--- config.mk ---
export PLATFORM = ihp-sg13g2
export DESIGN_NAME = num_width_converter
export DESIGN_NICKNAME = d
export VERILOG_FILES = /design/src/rtl/num_conv_pkg.sv /design/src/rtl/num_conv_fifo2.sv /design/src/rtl/num_width_converter.sv
export SDC_FILE = /design/constraint.sdc
export NUM_CORES = 1
export LEC_CHECK = 0
export BUFFER_PORTS_ARGS = -buffer_cell sg13g2_buf_2
export CAP_MARGIN = 5
export CORE_MARGIN = 20
export CORE_UTILIZATION = 46
export DETAILED_ROUTE_END_ITERATION = 8
export GPL_TIMING_DRIVEN = 0
export PLACE_DENSITY = 0.72
export SYNTH_ARGS = -nofsm -noshare
export SYNTH_HDL_FRONTEND = slang
export SYNTH_SLANG_ARGS = --single-unit
--- constraint.sdc ---
create_clock -name clk_i -period 1.09 [get_ports clk_i]
set_input_delay 0.218 -clock clk_i [delete_from_list [all_inputs] [get_ports clk_i]]
set_output_delay 0.218 -clock clk_i [all_outputs]
set_load 0.01 [all_outputs]
--- src/rtl/num_conv_pkg.sv ---
// Shared mode encoding for the numeric width converter.
package num_conv_pkg;

    localparam int unsigned ModeW = 2;

    typedef enum logic [ModeW-1:0] {
        ModeWrap = 2'b00,
        ModeSat  = 2'b01,
        ModeZext = 2'b10,
        ModeRsvd = 2'b11
    } conv_mode_e;

endpackage

--- src/rtl/num_conv_fifo2.sv ---
// Two-entry valid/ready buffer; in_ready_o depends only on registered occupancy.
module num_conv_fifo2 #(
    parameter int unsigned Width = 9
) (
    input  logic             clk_i,
    input  logic             rst_i,
    input  logic             in_valid_i,
    output logic             in_ready_o,
    input  logic [Width-1:0] in_data_i,
    output logic             out_valid_o,
    input  logic             out_ready_i,
    output logic [Width-1:0] out_data_o
);

    logic [Width-1:0] mem_q [2];
    logic             wr_ptr_q;
    logic             rd_ptr_q;
    logic [1:0]       count_q;
    logic             push;
    logic             pop;

    assign in_ready_o  = (count_q != 2'd2);
    assign out_valid_o = (count_q != 2'd0);
    assign push        = in_valid_i & in_ready_o;
    assign pop         = out_valid_o & out_ready_i;
    assign out_data_o  = mem_q[rd_ptr_q];

    always_ff @(posedge clk_i) begin
        if (rst_i) begin
            // Clearing storage makes the idle output read as zero after reset.
            mem_q[0] <= '0;
            mem_q[1] <= '0;
            wr_ptr_q <= 1'b0;
            rd_ptr_q <= 1'b0;
            count_q  <= 2'd0;
        end else begin
            if (push) begin
                mem_q[wr_ptr_q] <= in_data_i;
                wr_ptr_q        <= ~wr_ptr_q;
            end
            if (pop) begin
                rd_ptr_q <= ~rd_ptr_q;
            end
            count_q <= count_q + 2'(push) - 2'(pop);
        end
    end

endmodule

--- src/rtl/num_width_converter.sv ---
// Converts samples between widths (wrap / saturate / zero-extend) into a 2-entry
// output buffer, and counts accepted samples that were clamped.
module num_width_converter
    import num_conv_pkg::*;
#(
    parameter int unsigned IN_W  = 16,
    parameter int unsigned OUT_W = 8,
    parameter int unsigned CNT_W = 16
) (
    input  logic             clk_i,
    input  logic             rst_i,
    input  logic             in_valid_i,
    output logic             in_ready_o,
    input  logic [IN_W-1:0]  in_data_i,
    input  logic             in_signed_i,
    input  logic [ModeW-1:0] mode_i,
    output logic             out_valid_o,
    input  logic             out_ready_i,
    output logic [OUT_W-1:0] out_data_o,
    output logic             out_sat_o,
    input  logic             clear_cnt_i,
    output logic [CNT_W-1:0] sat_count_o
);

    // 66 signed bits hold any 64-bit signed or unsigned value plus the clamp limits.
    localparam int unsigned XW = 66;
    localparam logic signed [XW-1:0] One  = 66'sd1;
    localparam logic signed [XW-1:0] SMax = (One <<< (OUT_W - 1)) - One;
    localparam logic signed [XW-1:0] SMin = -(One <<< (OUT_W - 1));
    localparam logic signed [XW-1:0] UMax = (One <<< OUT_W) - One;

    conv_mode_e             mode;
    logic                   sext;
    logic signed [XW-1:0]   ext;
    logic signed [XW-1:0]   hi;
    logic signed [XW-1:0]   lo;
    logic [OUT_W-1:0]       conv_data;
    logic                   conv_sat;
    logic                   sat_push;
    logic [CNT_W-1:0]       cnt_q;

    always_comb begin
        mode      = conv_mode_e'(mode_i);
        sext      = in_signed_i && (mode != ModeZext);
        ext       = {{(XW - IN_W){sext & in_data_i[IN_W-1]}}, in_data_i};
        hi        = in_signed_i ? SMax : UMax;
        lo        = in_signed_i ? SMin : '0;
        conv_data = ext[OUT_W-1:0];
        conv_sat  = 1'b0;
        if (mode == ModeSat) begin
            if (ext > hi) begin
                conv_data = hi[OUT_W-1:0];
                conv_sat  = 1'b1;
            end else if (ext < lo) begin
                conv_data = lo[OUT_W-1:0];
                conv_sat  = 1'b1;
            end
        end
    end

    assign sat_push = in_valid_i & in_ready_o & conv_sat;

    always_ff @(posedge clk_i) begin
        if (rst_i) begin
            cnt_q <= '0;
        end else if (clear_cnt_i) begin
            cnt_q <= sat_push ? CNT_W'(1) : '0;
        end else if (sat_push && (cnt_q != '1)) begin
            cnt_q <= cnt_q + CNT_W'(1);
        end
    end

    assign sat_count_o = cnt_q;

    num_conv_fifo2 #(
        .Width(OUT_W + 1)
    ) u_fifo (
        .clk_i      (clk_i),
        .rst_i      (rst_i),
        .in_valid_i (in_valid_i),
        .in_ready_o (in_ready_o),
        .in_data_i  ({conv_sat, conv_data}),
        .out_valid_o(out_valid_o),
        .out_ready_i(out_ready_i),
        .out_data_o ({out_sat_o, out_data_o})
    );

endmodule

==> results of run 1 <==
==> stage by stage <==
stage          utilization  total power [mW]  setup TNS (ns)  cell area [µm²]
6_report             0.680              3.05           -1.56             5500
2_1_floorplan            -              2.21          -0.236             4330
3_3_place_gp         0.590              2.31           -4.77             4780
4_1_cts              0.647              3.04          -0.827             5240
5_1_grt              0.680              3.16           -2.47             5500
3_5_place_dp         0.597              2.32           -7.63             4830
==> final cells by class <==
| type | count | share of cell area |
|---|---|---|
| Inverter | 7 | 0.00726 |
| Sequential cell | 39 | 0.352 |
| Buffer | 9 | 0.0234 |
| Timing Repair Buffer | 91 | 0.154 |
| Tie cell | 39 | 0.0515 |
| Multi-Input combinational cell | 189 | 0.380 |
| Clock inverter | 1 | 0.000989 |
| Clock buffer | 14 | 0.0303 |
==> worst reg2reg max path, stage delays in order, from the launching register on <==
cell      delay [ns]
dfrbpq_2        0.19
and4_2          0.22
buf_1           0.08
nand4_1         0.15
buf_1           0.11
or4_1           0.20
a221oi_1        0.15
==> where the power goes <==
part / internal, mW / switching, mW
sequential: 2.00 / 0.0228
combinational: 0.156 / 0.167
clock: 0.357 / 0.346
==> logic make-up after synthesis <==
group	synth area share
and+or+nand+nor	0.292
AOI/OAI and AO/OA	0.111
DFF	0.476
buffers and inverters	0.0430
muxes	0.0724
xor gates and xnor gates	0.00362
other	0.00181
==> sequential cells by signal (all words and copies together) (netlist names), named ones only <==
register,count
u_fifo.mem_q,18
sat_count_o,16
u_fifo.count_q,2
u_fifo.rd_ptr_q,1
u_fifo.wr_ptr_q,1
==> synth_stat cells, types with 2 or more instances <==
cell type   n
dfrbpq_1   39
nand2b_1    4
nand3_1     7
or3_1       5
and4_1      3
nor4_1      9
buf_8       2
and2_1     10
a221oi_1    2
or4_1       4
and4_2      3
and3_1      3
buf_4       2
or2_1       6
buf_1       8
nor2b_1     4
nand3b_1    4
nand4_1     5
nor3_1      3
a21o_1      2
o21ai_1    28
nor2_1     27
a21oi_1    14
nand2_1    27
mux2_1     16
inv_1       7
==> routing by layer <==
layer / share of wire / vias to the layer above
Metal5: 0.0010 / -
Metal4: 0.029 / 2
Metal3: 0.42 / 53
Metal2: 0.55 / 959
Metal1: - / 1151
==> worst max path at each step <==
stage,start,to,slack (ns)
CTS,sat_count_o[3]$_SDFFE_PP0P_,sat_count_o[2]$_SDFFE_PP0P_,-0.10
global route,sat_count_o[3]$_SDFFE_PP0P_,sat_count_o[14]$_SDFFE_PP0P_,-0.23
global placement,mode_i[1],sat_count_o[8]$_SDFFE_PP0P_,-0.24
finish,sat_count_o[3]$_SDFFE_PP0P_,sat_count_o[14]$_SDFFE_PP0P_,-0.16
detailed placement,in_data_i[10],sat_count_o[14]$_SDFFE_PP0P_,-0.42
floorplan,sat_count_o[2]$_SDFFE_PP0P_,sat_count_o[10]$_SDFFE_PP0P_,-0.09
==> repair_timing <==
item                                    4_1_cts  5_1_grt
endpoints found under the setup margin       41       41
resized for setup                            25       27
setup buffers                                18       19
pin swaps                                    15       18
==> impl_metrics.yaml, run 1 <==
status:
  status: "finished, violations left"
  violations: "setup timing"
synth:
  synth_top_area_share: 0.476
  ys_ff_latch: 39
  syn_area_per_cell_um2: 16.2
  ys_types: 30
  yosys_warnings: 1
  syn_inst: 248
  synth_ff_type: "dfrbpq_1"
  ys_seq_area_frac: 0.476
  yosysTopAreaCell: "dfrbpq_1"
  synth_area_leaders: "dfrbpq_1 48%, mux2_1 7.2%, o21ai_1 6.3%"
  syn-cell-area_mm2: 0.00401
worst_hold_path:
  min_delay_path_depth: 3
  holdPathEnd: "u_fifo.mem_q[0][5]$_SDFFCE_PN0P_"
  worstHoldStart: "in_data_i[5]"
  hold_class: "in -> reg"
global_route:
  use_metal3: 0.105
  grt_first_pass_wirelength_um: 13200
  grt_max_degree: 9
  antenna_found_initial: 0
  grtUsagemetal4: 0
  gr-total-overflow: 0
  grt.busiest_layer: "Metal2"
  grt_pass1_vias: 2155
  grt_use_metal2: 0.169
  grt_use_total: 0.0666
timing:
  hold_viol_final: 0
  slew_viol_final: 0
  rsz0062_at_grt: "true"
  drv_fanout: 0
  setup_viol: 15
  holdWs_ns: 0.204
  slew_headroom: 0.910
  fmax_ghz: 0.799
  finalCritPeriodShare: 1.15
  finClkSkew_ns: 0.00580
  worst_pin_slew_ns: 0.225
  fin_ws_ns: -0.161
  period_needed_ns: 1.25
floorplan:
  initial_utilization: 0.496
  die-area_mm2: 0.0178
  die-height_um: 133
  num_rows: 23
  tap-cell-count: 0
  ioPinCount: 51
  die_x_um: 133
  core_region_area_mm2: 0.00810
flow_run:
  maxCapViolCount: 0
setup_path:
  r2r_start: "sat_count_o[3]$_SDFFE_PP0P_"
  path_depth: 6
  r2r_end: "sat_count_o[14]$_SDFFE_PP0P_"
  reg2reg_slack_ns: -0.16
  critPathKind: "reg -> reg"
  arrival_ns: 1.34
  path_common_cell: "buf_1"
  cp_slowest_cell: "and4_2"
  cpLargestDelayFamily: "simple AND/OR/NAND/NOR gates"
  cp_num_buf_inv: 2
  crit_path_end_kind: "flip-flop"
  cp.required_ns: 1.17
  crit_path_start_kind: "flip-flop"
  cp_max_fo: 5
  worst_path_largest_cell_delay_ns: 0.22
  reg2reg_depth: 6
  path_cells: "and4_2 -> buf_1 -> nand4_1 -> buf_1 -> or4_1 -> a221oi_1"
finish:
  drive_above_1_share: 0.308
  layout.nets: 409
  multi_input_area_mm2: 0.00209
  final_common_cell: "buf_2"
  syn_to_final_growth_pct: 37.1
  num_antenna_cells: 0
  final_cell_mix: "51 x buf_2, 42 x buf_1, 39 x tiehi, 28 x o21ai_1, 25 x dfrbpq_1"
  fin_cells: 389
  fillers: 395
  regArea_mm2: 0.00194
power:
  peakVddDrop_v: 0.00520
  leakagePower_nw: 195
  p_per_area_mw_per_mm2: 555
route:
  wl_metal3_um: 3750
  via_per_inst: 5.57
  wl_metal2_um: 4830
  route.vias.total: 2165
  drtIter0Drc: 135
  wl_per_cell_um: 22.7
  drt_first_pass_iters: 4
  wl_metal4_um: 252
  drc_errors: 0
  drt_wl_total_um: 8840
  antenna_left: 0
placed_design:
  place_inst: 342
  globalplace.congestion: 0.500
  portBuffers: 49
  post-place-ws_ns: -0.421
  dp_hpwl_um: 6180
cts:
  cts-root-buf: "buf_4"
  clk_latency_ns: 0.23
  cts_hold_buf: 0
  cts.sinks: 39
  cts.clk_slew.worst_paths_ns: 0.04
  cts_htree_levels: 3
  cts_tree: "done"
  clockBufferDepth: 2
  cts_buffers: 9
Note: power is estimated with default switching activity, not from simulation.
==> run 2: changes to the inputs <==
--- a/config.mk
+++ b/config.mk
@@ -7,11 +7,11 @@
 export LEC_CHECK = 0
 export BUFFER_PORTS_ARGS = -buffer_cell sg13g2_buf_2
 export CAP_MARGIN = 5
-export CORE_MARGIN = 20
 export CORE_UTILIZATION = 46
 export DETAILED_ROUTE_END_ITERATION = 8
 export GPL_TIMING_DRIVEN = 0
 export PLACE_DENSITY = 0.72
 export SYNTH_ARGS = -nofsm -noshare
 export SYNTH_HDL_FRONTEND = slang
+export SYNTH_HIERARCHICAL = 1
 export SYNTH_SLANG_ARGS = --single-unit
==> run 2 against run 1 <==
  * The flow still finishes with violations (setup timing)
  * Maximum frequency up 4.6%
  * Final cell count up 3.3%
  * Final area up 8.5%
  * Sequential power about the same
  * Synthesized cell count up 2.0%
  * Non-clock buffer count up 17
  * Sequential share of layout area down 2.8 points
  * Clock power down 2%
  * Total power up 2.8%
  * First-iteration DRC count down 14%
  * Via count down 1.3%
==> impl_metrics.yaml, run 2 <==
power:
  leakagePower_nw: 231
  peakVddDrop_v: 0.00306
  p_per_area_mw_per_mm2: 526
timing:
  hold_viol_final: 0
  finalCritPeriodShare: 1.10
  finClkSkew_ns: 0.00898
  worst_pin_slew_ns: 0.212
  setup_viol: 15
  holdWs_ns: 0.124
  slew_headroom: 0.916
  rsz0062_at_grt: "true"
  fmax_ghz: 0.836
  period_needed_ns: 1.20
  drv_fanout: 0
  slew_viol_final: 0
  fin_tns_setup_ns: -1.16
  fin_ws_ns: -0.107
worst_hold_path:
  hold_class: "in -> reg"
placed_design:
  portBuffers: 50
  post-place-ws_ns: -0.401
  dp_hpwl_um: 6540
  globalplace.congestion: 0.560
  placed_area_mm2: 0.00521
setup_path:
  crit_path_start_kind: "flip-flop"
  critPathKind: "reg -> reg"
  cp.required_ns: 1.19
  reg2reg_slack_ns: -0.11
  cp_max_fo: 6
  crit_path_end_kind: "flip-flop"
  arrival_ns: 1.30
cts:
  clk_latency_ns: 0.23
  cts.sinks: 39
  cts-root-buf: "buf_4"
  cts_hold_buf: 0
  cts_tree: "done"
  cts_buffers: 9
  clockBufferDepth: 2
  cts_htree_levels: 3
  cts.clk_slew.worst_paths_ns: 0.05
global_route:
  grt_max_degree: 9
  grt_pass1_vias: 2287
  gr-total-overflow: 0
  antenna_found_initial: 0
  grt_use_total: 0.0735
  grt_first_pass_wirelength_um: 14300
finish:
  num_antenna_cells: 0
  final_cell_mix: "51 x buf_2, 44 x buf_1, 39 x tiehi, 30 x mux2_1, 25 x dfrbpq_1"
  fin_util: 0.655
  largest_register_ffs: 18
  layout.nets: 423
  regMostFlops: "u_fifo/mem_q"
  drive_above_1_share: 0.306
  syn_to_final_growth_pct: 38.4
  final_common_cell: "buf_2"
  fillers: 498
  design_area_mm2: 0.00597
floorplan:
  core_region_area_mm2: 0.00912
  die_x_um: 132
  num_rows: 25
  ioPinCount: 51
  die-area_mm2: 0.0174
  die-height_um: 132
  initial_utilization: 0.473
  tap-cell-count: 0
synth:
  yosysTopAreaCell: "dfrbpq_1"
  yosys_warnings: 4
  synth_top_area_share: 0.443
  synth_area_leaders: "dfrbpq_1 44%, mux2_1 13%, nor2b_1 5.9%"
  syn-cell-area_mm2: 0.00431
  ys_ff_latch: 39
  syn_area_per_cell_um2: 17.1
  synth_ff_type: "dfrbpq_1"
  syn_inst: 253
  synth.most_common_cell: "dfrbpq_1"
  ys_top_cells_by_count: "39 x dfrbpq_1, 30 x mux2_1, 28 x nor2b_1"
  ys_types: 32
  ys_seq_area_frac: 0.443
route:
  drtIter0Drc: 116
  wl_per_cell_um: 22.6
  drt_wl_total_um: 9080
  via_per_inst: 5.32
  antenna_left: 0
  drc_errors: 0
  drt_first_pass_iters: 4
  wl_metal2_um: 4880
  route.vias.total: 2137
  wl_metal3_um: 4010
  wl_metal4_um: 170
status:
  violations: "setup timing"
  status: "finished, violations left"
flow_run:
  maxCapViolCount: 0
run 2: cell types whose count changed after synthesis, moves of 6 or more:
cell / delta
nand2_1: -23
nor2_1: -20
a21oi_1: +7
mux2_1: +14
nor4_1: -7
nor2b_1: +24
or3_1: +8
o21ai_1: -6
run 2: area by class of cell:
cell class / count / area (µm²) / area share
plain buffers: 17 / 274 / 0.0459
clock buffers: 13 / 160 / 0.0267
clock inverters: 1 / 5.44 / 0.000912
inverters: 12 / 78.0 / 0.0131
multi-input cells: 181 / 2140 / 0.358
flip-flops and latches: 39 / 1940 / 0.324
tie cells: 39 / 283 / 0.0474
repair buffers: 100 / 1090 / 0.183
run 2: kinds of logic (layout without fill, tap and decap cells):
kind of cell | after synthesis | in the layout | synth area share
AOI/OAI and AO/OA | 51 | 51 | 0.116
xor gates and xnor gates | 1 | 1 | 0.00336
buffers and inverters | 31 | 143 | 0.0749
DFF | 39 | 39 | 0.443
muxes | 30 | 30 | 0.126
other | 2 | 39 | 0.00336
and+or+nand+nor | 99 | 99 | 0.234
run 2: power by group:
part / switching, mW / internal, mW
registers: 0.0190 / 2.00
clock network: 0.340 / 0.346
logic: 0.178 / 0.251
run 2: through the flow:
stage | cells | power [mW]
finish | 402 | 3.14
global route | 402 | 3.26
CTS | 393 | 3.12
detailed placement | 355 | 2.41
global placement | 340 | 2.38
floorplan | 290 | 2.28
run 2: layer usage:
metal / track usage / up-vias / part of all wire
Metal1: - / 1171 / -
Metal2: 0.185 / 924 / 0.54
Metal3: 0.117 / 38 / 0.44
Metal4: 0.000271 / 4 / 0.019
Metal5: 0 / - / 0.0019
run 2: final timing paths:
kind	startpoint	to	cells after the start
worst min register to register	sat_count_o[11]$_SDFFE_PP0P_	sat_count_o[11]$_SDFFE_PP0P_	2
worst max register to register	sat_count_o[4]$_SDFFE_PP0P_	sat_count_o[1]$_SDFFE_PP0P_	8
worst min-delay path	rst_i	sat_count_o[0]$_SDFFE_PP0P_	2
worst max-delay path	sat_count_o[4]$_SDFFE_PP0P_	sat_count_o[1]$_SDFFE_PP0P_	8
run 2: what timing repair did:
action                                 4_1_cts  5_1_grt
pin swaps                                   24       24
setup buffers                               25       12
setup endpoints to repair                   40       42
endpoints found under the hold margin        0        0
gates resized for setup                     33       25
run 2: critical path: stages, from the launching register on:
cell	delay, ns
dfrbpq_2	0.19
and4_1	0.19
nand4_1	0.11
buf_4	0.11
buf_8	0.08
o21ai_1	0.16
buf_1	0.12
o21ai_1	0.06
a21oi_1	0.06
==> run 3: changes to the inputs <==
==> constraint.sdc (replaced) <==
create_clock -name clk_i -period 1.09 [get_ports clk_i]
set_input_delay 0.218 -clock clk_i [delete_from_list [all_inputs] [get_ports clk_i]]
set_output_delay 0.218 -clock clk_i [all_outputs]
set_load 0.005 [all_outputs]
==> run 3 against run 2 <==
  * The flow still finishes with violations (setup timing)
  * Clock power down 5.7%
  * Wire length up 4.7%
  * Critical path depth unchanged
  * Clock skew down 0.0041 ns
  * Maximum frequency down 6.5%
  * Largest cell class unchanged
  * Highest routed layer is now Metal4
==> impl_metrics.yaml, run 3 (same netlist as run 2, synthesis figures left out) <==
finish:
  regMostFlops: "u_fifo/mem_q"
  drive_above_1_share: 0.303
  layout.nets: 418
  fin_cells: 393
  largest_register_ffs: 18
  final_common_cell: "buf_2"
  syn_to_final_growth_pct: 36.0
  design_area_mm2: 0.00587
  fin_util: 0.643
  num_antenna_cells: 0
  fillers: 463
  final_cell_mix: "51 x buf_2, 39 x tiehi, 36 x buf_1, 30 x mux2_1"
cts:
  clockBufferDepth: 2
  cts-root-buf: "buf_4"
  cts_buffers: 9
  cts_tree: "done"
  clk_latency_ns: 0.23
  cts.sinks: 39
  cts.clk_slew.worst_paths_ns: 0.05
  cts_htree_levels: 3
setup_path:
  arrival_ns: 1.39
  crit_path_end_kind: "flip-flop"
  cp.required_ns: 1.20
  cp_max_fo: 5
  critPathKind: "reg -> reg"
  crit_start: "sat_count_o[5]$_SDFFE_PP0P_"
  crit_path_start_kind: "flip-flop"
  r2r_start: "sat_count_o[5]$_SDFFE_PP0P_"
  reg2reg_slack_ns: -0.19
  reg2reg_depth: 8
  r2r_end: "sat_count_o[5]$_SDFFE_PP0P_"
worst_hold_path:
  hold_class: "in -> reg"
  min_delay_path_depth: 2
  worstHoldStart: "rst_i"
  holdPathEnd: "sat_count_o[0]$_SDFFE_PP0P_"
global_route:
  grt_first_pass_wirelength_um: 14600
  grt_max_degree: 9
  grt_use_total: 0.0760
  gr-total-overflow: 0
  grt_pass1_vias: 2203
  antenna_found_initial: 0
floorplan:
  die-height_um: 132
  initial_utilization: 0.473
  core_region_area_mm2: 0.00912
  tap-cell-count: 0
  num_rows: 25
  die-area_mm2: 0.0174
  ioPinCount: 51
  die_x_um: 132
timing:
  fmax_ghz: 0.781
  setup_viol: 16
  hold_viol_final: 0
  slew_headroom: 0.913
  fin_ws_ns: -0.190
  worst_pin_slew_ns: 0.217
  finClkSkew_ns: 0.00491
  period_needed_ns: 1.28
  slew_viol_final: 0
  drv_fanout: 0
  finalCritPeriodShare: 1.17
  rsz0062_at_grt: "true"
placed_design:
  post-place-ws_ns: -0.396
  placed_area_mm2: 0.00519
  dp_hpwl_um: 6470
  place_inst: 355
  portBuffers: 50
  globalplace.congestion: 0.484
power:
  power_mw: 3.08
  p_per_area_mw_per_mm2: 525
  leakagePower_nw: 242
  peakVddDrop_v: 0.00483
route:
  route.vias.total: 2230
  drt_wl_total_um: 9500
  drc_errors: 0
  via_per_inst: 5.67
  drtIter0Drc: 114
  wl_per_cell_um: 24.2
  drt_first_pass_iters: 4
  antenna_left: 0
status:
  violations: "setup timing"
  status: "finished, violations left"
flow_run:
  maxCapViolCount: 0
## run 3: cell types whose count changed in the layout (fill, tap and decap cells not counted), sizes merged
| cell | before | now |
|---|---|---|
| buf | 130 | 121 |
## run 3: repair_timing
item                                    4_1_cts  5_1_grt
pin swaps                                    17       24
hold buffers                                  0        0
gates resized for setup                      37       22
setup buffers                                24        7
endpoints found under the setup margin       38       35
## run 3: cell type report
cell class              count  area, µm²  share of cell area
multi-input cells         181       2130               0.363
flip-flops and latches     39       1940               0.330
repair buffers             96       1070               0.182
tie cells                  39        283              0.0483
plain buffers              16        250              0.0427
clock buffers               9        131              0.0223
inverters                  12       65.3              0.0111
clock inverters             1       5.44            0.000928
## run 3: routing by layer
| layer | vias to the layer above | track usage | wire, µm |
|---|---|---|---|
| Metal5 | - | 0 | 0 |
| Metal4 | 0 | 0.00352 | 371 |
| Metal3 | 69 | 0.105 | 3750 |
| Metal2 | 1001 | 0.209 | 5380 |
| Metal1 | 1160 | - | - |
## run 3: through the flow
stage / setup TNS [ns] / hold WS [ns]
after global placement: -3.42 / 0.317
after CTS: -0.911 / 0.121
final: -1.83 / 0.128
after detailed placement: -8.99 / 0.321
after floorplan: -0.0164 / 0.274
after global routing: -2.29 / 0.112
## run 3: worst max-delay path by stage
| stage | to | slack [ns] |
|---|---|---|
| 3_5_place_dp | sat_count_o[14]$_SDFFE_PP0P_ | -0.40 |
| 5_1_grt | sat_count_o[5]$_SDFFE_PP0P_ | -0.22 |
| 6_report | sat_count_o[5]$_SDFFE_PP0P_ | -0.19 |
| 2_1_floorplan | u_fifo/mem_q[0][8]$_SDFFCE_PN0P_ | -0.007 |
| 4_1_cts | sat_count_o[4]$_SDFFE_PP0P_ | -0.12 |
| 3_3_place_gp | u_fifo/mem_q[0][7]$_SDFFCE_PN0P_ | -0.16 |
## run 3: power breakdown
group	internal, mW	total, mW	switching, mW
Combinational	0.240	0.406	0.166
Sequential	2.00	2.02	0.0178
Clock	0.305	0.648	0.343
Total	2.55	3.08	0.527
## run 3: critical path: stages, from the launching register on
cell      delay (ns)
dfrbpq_2        0.19
and4_1          0.21
nand4_1         0.17
buf_4           0.12
buf_8           0.08
buf_8           0.07
o21ai_1         0.12
or3_1           0.13
a21oi_2         0.06
